## src/rtl/mem_arbiter_if.sv

```systemverilog
// mem_arbiter_if: requester, response and main-memory signals of the memory arbiter
//   master : arbiter view (takes requests and mem responses, drives readies and mem strobes)
//   slave  : environment view (requesters plus main memory)
interface mem_arbiter_if;
   logic        imem_req;
   logic [31:0] imem_addr;
   logic [31:0] imem_rdata;
   logic        imem_ready;
   logic        dmem_re;
   logic        dmem_wr;
   logic [31:0] dmem_addr;
   logic [31:0] dmem_wdata;
   logic [31:0] dmem_rdata;
   logic        dmem_ready;
   logic        err;
   logic [31:0] mem_addr;
   logic [31:0] mem_wdata;
   logic        mem_re;
   logic        mem_wr;
   logic [31:0] mem_rdata;
   logic        mem_ready;
   modport master (
      input  imem_req, imem_addr, dmem_re, dmem_wr, dmem_addr, dmem_wdata, mem_rdata, mem_ready,
      output imem_rdata, imem_ready, dmem_rdata, dmem_ready, err, mem_addr, mem_wdata, mem_re, mem_wr
   );
   modport slave (
      output imem_req, imem_addr, dmem_re, dmem_wr, dmem_addr, dmem_wdata, mem_rdata, mem_ready,
      input  imem_rdata, imem_ready, dmem_rdata, dmem_ready, err, mem_addr, mem_wdata, mem_re, mem_wr
   );
endinterface

```

## src/rtl/mem_arbiter.sv

```systemverilog
// mem_arbiter: shares one main-memory port between instruction fetch and load/store
//   clk : rising-edge clock
//   rst : asynchronous active-low reset
//   bus : requester inputs, registered mem strobes/address/wdata, rdata + one-cycle ready/err pulses
module mem_arbiter #(
   parameter int STARVE_LIMIT   = 4,
   parameter int TIMEOUT_CYCLES = 64
) (
   input logic            clk,
   input logic            rst,
   mem_arbiter_if.master  bus
);
   typedef enum logic [1:0] {IDLE, BUSY_I, BUSY_D, DONE} state_t;
   state_t      state, state_nxt;
   logic [3:0]  starve_cnt;
   logic [7:0]  timer;
   logic        grant_d, grant_i, busy, ack, tout;
   // data wins unless a fetch has already waited STARVE_LIMIT data grants
   assign grant_d = (bus.dmem_re | bus.dmem_wr) & ~(bus.imem_req & (starve_cnt == 4'(STARVE_LIMIT)));
   assign grant_i = ~grant_d & bus.imem_req;
   assign busy    = (state == BUSY_I) | (state == BUSY_D);
   assign ack     = busy & bus.mem_ready;
   assign tout    = busy & ~bus.mem_ready & (timer == 8'(TIMEOUT_CYCLES - 1));
   always_comb begin
      state_nxt = state;
      if (state == IDLE)
         state_nxt = grant_d ? BUSY_D : grant_i ? BUSY_I : IDLE;
      else if (state == DONE)
         state_nxt = IDLE;
      else if (ack | tout)
         state_nxt = DONE;
   end
   always_ff @(posedge clk or negedge rst)
      if (!rst) state <= IDLE;
      else      state <= state_nxt;
   always_ff @(posedge clk or negedge rst) begin
      if (!rst) begin
         starve_cnt     <= '0;
         timer          <= '0;
         bus.mem_addr   <= '0;
         bus.mem_wdata  <= '0;
         bus.mem_re     <= 1'b0;
         bus.mem_wr     <= 1'b0;
         bus.imem_rdata <= '0;
         bus.dmem_rdata <= '0;
         bus.imem_ready <= 1'b0;
         bus.dmem_ready <= 1'b0;
         bus.err        <= 1'b0;
      end else begin
         bus.imem_ready <= 1'b0;
         bus.dmem_ready <= 1'b0;
         bus.err        <= 1'b0;
         if (state == IDLE) begin
            if (grant_d) begin
               bus.mem_addr <= bus.dmem_addr;
               bus.mem_wr   <= bus.dmem_wr;
               bus.mem_re   <= ~bus.dmem_wr;
               timer        <= '0;
               if (bus.dmem_wr) bus.mem_wdata <= bus.dmem_wdata;
               if (bus.imem_req && starve_cnt != 4'(STARVE_LIMIT)) starve_cnt <= starve_cnt + 4'd1;
            end else if (grant_i) begin
               bus.mem_addr <= bus.imem_addr;
               bus.mem_re   <= 1'b1;
               bus.mem_wr   <= 1'b0;
               timer        <= '0;
               starve_cnt   <= '0;
            end
         end else if (busy) begin
            if (ack | tout) begin
               bus.mem_re <= 1'b0;
               bus.mem_wr <= 1'b0;
               bus.err    <= tout;
               // completed writes and aborted accesses return zero
               if (state == BUSY_I) begin
                  bus.imem_ready <= 1'b1;
                  bus.imem_rdata <= tout ? 32'h0 : bus.mem_rdata;
               end else begin
                  bus.dmem_ready <= 1'b1;
                  bus.dmem_rdata <= (tout | bus.mem_wr) ? 32'h0 : bus.mem_rdata;
               end
            end else begin
               timer <= timer + 8'd1;
            end
         end
      end
   end
endmodule

```

## src/flat_wrapper.sv

```systemverilog
// flat-port wrapper written by rule: the top's interface ports become plain ports
module mem_arbiter_flat 
#(
   parameter int STARVE_LIMIT   = 4,
   parameter int TIMEOUT_CYCLES = 64
)
  (clk, rst, bus_imem_req, bus_imem_addr, bus_dmem_re, bus_dmem_wr, bus_dmem_addr, bus_dmem_wdata, bus_mem_rdata, bus_mem_ready, bus_imem_rdata, bus_imem_ready, bus_dmem_rdata, bus_dmem_ready, bus_err, bus_mem_addr, bus_mem_wdata, bus_mem_re, bus_mem_wr);
  mem_arbiter_if bus_i ();
  input logic clk;
  input logic rst;
  input wire logic [$bits(bus_i.imem_req)-1:0] bus_imem_req;
  input wire logic [$bits(bus_i.imem_addr)-1:0] bus_imem_addr;
  input wire logic [$bits(bus_i.dmem_re)-1:0] bus_dmem_re;
  input wire logic [$bits(bus_i.dmem_wr)-1:0] bus_dmem_wr;
  input wire logic [$bits(bus_i.dmem_addr)-1:0] bus_dmem_addr;
  input wire logic [$bits(bus_i.dmem_wdata)-1:0] bus_dmem_wdata;
  input wire logic [$bits(bus_i.mem_rdata)-1:0] bus_mem_rdata;
  input wire logic [$bits(bus_i.mem_ready)-1:0] bus_mem_ready;
  output wire logic [$bits(bus_i.imem_rdata)-1:0] bus_imem_rdata;
  output wire logic [$bits(bus_i.imem_ready)-1:0] bus_imem_ready;
  output wire logic [$bits(bus_i.dmem_rdata)-1:0] bus_dmem_rdata;
  output wire logic [$bits(bus_i.dmem_ready)-1:0] bus_dmem_ready;
  output wire logic [$bits(bus_i.err)-1:0] bus_err;
  output wire logic [$bits(bus_i.mem_addr)-1:0] bus_mem_addr;
  output wire logic [$bits(bus_i.mem_wdata)-1:0] bus_mem_wdata;
  output wire logic [$bits(bus_i.mem_re)-1:0] bus_mem_re;
  output wire logic [$bits(bus_i.mem_wr)-1:0] bus_mem_wr;
  assign bus_i.imem_req = bus_imem_req;
  assign bus_i.imem_addr = bus_imem_addr;
  assign bus_i.dmem_re = bus_dmem_re;
  assign bus_i.dmem_wr = bus_dmem_wr;
  assign bus_i.dmem_addr = bus_dmem_addr;
  assign bus_i.dmem_wdata = bus_dmem_wdata;
  assign bus_i.mem_rdata = bus_mem_rdata;
  assign bus_i.mem_ready = bus_mem_ready;
  assign bus_imem_rdata = bus_i.imem_rdata;
  assign bus_imem_ready = bus_i.imem_ready;
  assign bus_dmem_rdata = bus_i.dmem_rdata;
  assign bus_dmem_ready = bus_i.dmem_ready;
  assign bus_err = bus_i.err;
  assign bus_mem_addr = bus_i.mem_addr;
  assign bus_mem_wdata = bus_i.mem_wdata;
  assign bus_mem_re = bus_i.mem_re;
  assign bus_mem_wr = bus_i.mem_wr;
  mem_arbiter #(.STARVE_LIMIT(STARVE_LIMIT), .TIMEOUT_CYCLES(TIMEOUT_CYCLES)) u_core (.clk(clk), .rst(rst), .bus(bus_i));
endmodule
```

## config.mk

```make
export PLATFORM = asap7
export DESIGN_NAME = mem_arbiter_flat
export DESIGN_NICKNAME = d
export VERILOG_FILES = /design/src/rtl/mem_arbiter_if.sv /design/src/rtl/mem_arbiter.sv /design/src/flat_wrapper.sv
export SDC_FILE = /design/constraint.sdc
export NUM_CORES = 1
export LEC_CHECK = 0
export BUFFER_PORTS_ARGS = -buffer_cell BUFx2_ASAP7_75t_R
export CAP_MARGIN = 40
export CELL_PAD_IN_SITES_DETAIL_PLACEMENT = 2
export CELL_PAD_IN_SITES_GLOBAL_PLACEMENT = 2
export CORE_ASPECT_RATIO = 0.5
export CORE_MARGIN = 1
export CORE_UTILIZATION = 33
export CORNER = WC
export DETAILED_ROUTE_END_ITERATION = 16
export GPL_TIMING_DRIVEN = 0
export PLACE_DENSITY = 0.91
export SLEW_MARGIN = 40
export SYNTH_ARGS = -nofsm -noshare
export SYNTH_HDL_FRONTEND = slang
export SYNTH_SLANG_ARGS = --single-unit
```

## constraint.sdc

```tcl
# times in ps, capacitances in fF
create_clock -name clk -period 590 [get_ports clk]
set_clock_uncertainty 5 [all_clocks]
set_input_delay 59 -clock clk [delete_from_list [all_inputs] [get_ports clk]]
set_output_delay 59 -clock clk [all_outputs]
set_load 0.5 [all_outputs]
```

==> metrics.txt <==
Nets=1441; Worst Hold Slack=11.4 ps; CTS Sinks=147; total gr overflow=0; type of the worst min-delay path=in -> reg; CTS tree=done; die width=27.2 um; setup ws final=11.6 ps; antenna viol nets, final=0; drt first-iter violations=138; Mapped Avg Cell Area=0.136 um^2; vias in the first global route=9883; FF+latch count, synth=147; sequential power share=0.330; CTS clk-pin slew, worst paths=20 ps; routability congestion estimate=0.559; crit-path max FO=10; Synth Instances=773; core area=313 um^2; Yosys warnings=1; Worst Tran Pin Value=119 ps; Layout Area Growth over Synthesis=42.7%; vias post-DR=9410; Final Power=1340 uW; Post-CTS Setup Repair Bufs=0; Setup WS pre-CTS=28.6 ps; Avg WL per Cell=2.57 um; Max Slew Vio Count=0; clock tree buffer depth=2; Row Count=46; Die Y-Extent=14.6 um; CP Launch Type=register; combinational cell fraction of total power=0.455; routed wire length=3690 um; number of port buffers=266; Net Switching=444 uW; Hold Fails Final Rpt=0; final setup fails=0; Crit Path Class=reg -> reg; Switching Fraction=0.333; period utilization=0.980; status=completed; number of unique standard cell types used by synthesis=26; Slew Limit Headroom=0.627; routed vias/inst=6.55; M2 wire length=1200 um; share of cells above drive strength 1=0.450; DR DRC count=0; Post-Syn Area=105 um^2; Root Driver=BUFx8; Worst VDD drop=2.47 mV; Crit path required time=661 ps; dominant cells by area after synthesis=DFFASRHQNx1, AO21x1, INVx1; GRT Overall Usage=0.114; Pint=889 uW; CP endpoint kind=register; crit path DAT=650 ps; RSZ-0062 raised after global routing=false; first-pass GRT wire length=5560 um; H-Tree Depth=4; dpl hpwl=2500 um; Ant. Diodes=0; routed length on M3=1980 um; fin crit period=578 ps; fmax=1730 MHz; Num CTS Buffers=17; setup TNS=0 ps; top-level I/O count=267; Synth top area share=0.530; starting density of the core=0.336; Cell Pwr Density=8910 nW/um^2; WL M4=258 um; Die ar.=398 um^2; Seq/Total Area, Yosys=0.530; uppermost layer routed=M5; leakage=1.49 uW; maximum number of pins on one net before global-route repair=42; max_cap viols=0; Pre-antenna DRT Iters=4; Clock power frac=0.214; Clk Latency, worst-skew pair=116 ps; area leader, netlist=DFFASRHQNx1
[timing repair]
| action | in CTS | in global routing |
|---|---|---|
| hold endpoints to repair | 137 | 0 |
| endpoints found under the setup margin | 0 | 0 |
| hold buffers | 100 | 0 |
[routing by layer]
layer  GRT usage  up-vias
M1             -     3376
M2         0.208     5213
M3         0.261      562
M4        0.0345      259
M5        0.0476        0
M6             0        0
M7             0        -
[final cells by class]
cell class | count | area (um^2)
Sequential cell | 147 | 55.7
Clock buffer | 19 | 5.69
Tap cell | 116 | 3.38
Inverter | 152 | 6.68
Tie cell | 147 | 6.43
Multi-Input combinational cell | 391 | 36.4
Clock inverter | 13 | 1.43
Fill cell | 2141 | 163
Timing Repair Buffer | 369 | 27.9
Buffer | 82 | 6.25
[state kept, by name (all words and copies together), names as in the netlist]
signal	cells
u_core.bus.imem_rdata	32
u_core.timer	8
u_core.bus.mem_addr	32
u_core.bus.mem_re	1
u_core.bus.mem_wr	1
u_core.bus.mem_wdata	32
u_core.bus.imem_ready	1
u_core.state	2
u_core.bus.dmem_rdata	32
u_core.bus.err	1
u_core.bus.dmem_ready	1
u_core.starve_cnt	4
[through the flow]
| step | std cells | utilization | instance area, um^2 |
|---|---|---|---|
| finish | 1436 | 0.480 | 150 |
| global route | 1436 | 0.480 | 150 |
| CTS | 1436 | 0.480 | 150 |
| detailed placement | 1304 | 0.433 | 135 |
| global placement | 1301 | 0.429 | 134 |
| floorplan | 919 | - | 111 |
[worst max-delay path, stage by stage (launching register included)]
cell and delay [ps]:
DFFASRHQNx1 119, OR5x1 100, OR4x1 95, AO21x1 72, INVx2 41, BUFx2 61
AO21x1 41
[power by group through the flow]
stage / Clock, uW / Sequential, uW / Combinational, uW
after floorplan: 0 / 432 / 398
after detailed placement: 0 / 440 / 589
final: 286 / 441 / 608
after CTS: 287 / 437 / 603
after global routing: 297 / 446 / 642
after global placement: 0 / 439 / 574
[cell usage after synthesis, drive strengths merged]
| master | number |
|---|---|
| OA21 | 35 |
| NAND2 | 7 |
| OR3 | 68 |
| XNOR2 | 2 |
| OR4 | 3 |
| AO21 | 113 |
| NOR2 | 38 |
| DFFASRHQN | 147 |
| AOI21 | 3 |
| OR5 | 3 |
| AND3 | 39 |
| INV | 152 |
| BUF | 82 |
| AND4 | 2 |
| AND5 | 2 |
| AND2 | 34 |
| TIEHI | 1 |
| OA211 | 34 |
| OR2 | 3 |
| OAI22 | 1 |
| AO33 | 1 |
| OAI21 | 3 |
[path summary, 6_finish.rpt]
path                                       from                        end  slack, ps  cells after the start
setup / recovery                u_core.timer[0]   u_core.bus.dmem_rdata[0]         12                      6
min in group asynchronous                   rst    u_core.bus.mem_addr[27]         17                      4
max in group asynchronous                   rst  u_core.bus.imem_rdata[14]        466                      5
setup reg to reg                u_core.timer[0]   u_core.bus.dmem_rdata[0]         12                      6
hold / removal                      bus_dmem_wr          u_core.bus.mem_re         11                      4
hold reg to reg            u_core.starve_cnt[1]       u_core.starve_cnt[1]         94                      1
[cells by family (layout without fill, tap and decap cells)]
group	Yosys count	after routing	synth area share
buffers and inverters	234	635	0.123
and+or+nand+nor	199	199	0.168
AOI/OAI and AO/OA	190	190	0.175
DFF	147	147	0.530
xor gates and xnor gates	2	2	0.00305
other	1	147	0.000416
[placed cells by master, fill, tap and decap left out, drive strengths merged]
cell       netlist  layout
BUF             82     470
INV            152     164
DFFASRHQN      147     147
TIEHI            1     147
AO21           113     113
OR3             68      68
AND3            39      39
NOR2            38      38
OA21            35      35
AND2            34      34
OA211           34      34
NAND2            7       7
OR5              3       3
OR4              3       3
OR2              3       3
OAI21            3       3
AOI21            3       3
XNOR2            2       2
AND5             2       2
AND4             2       2
OAI22            1       1
AO33             1       1
CKINVDC          0       1
(Power assumes the default switching activity.)
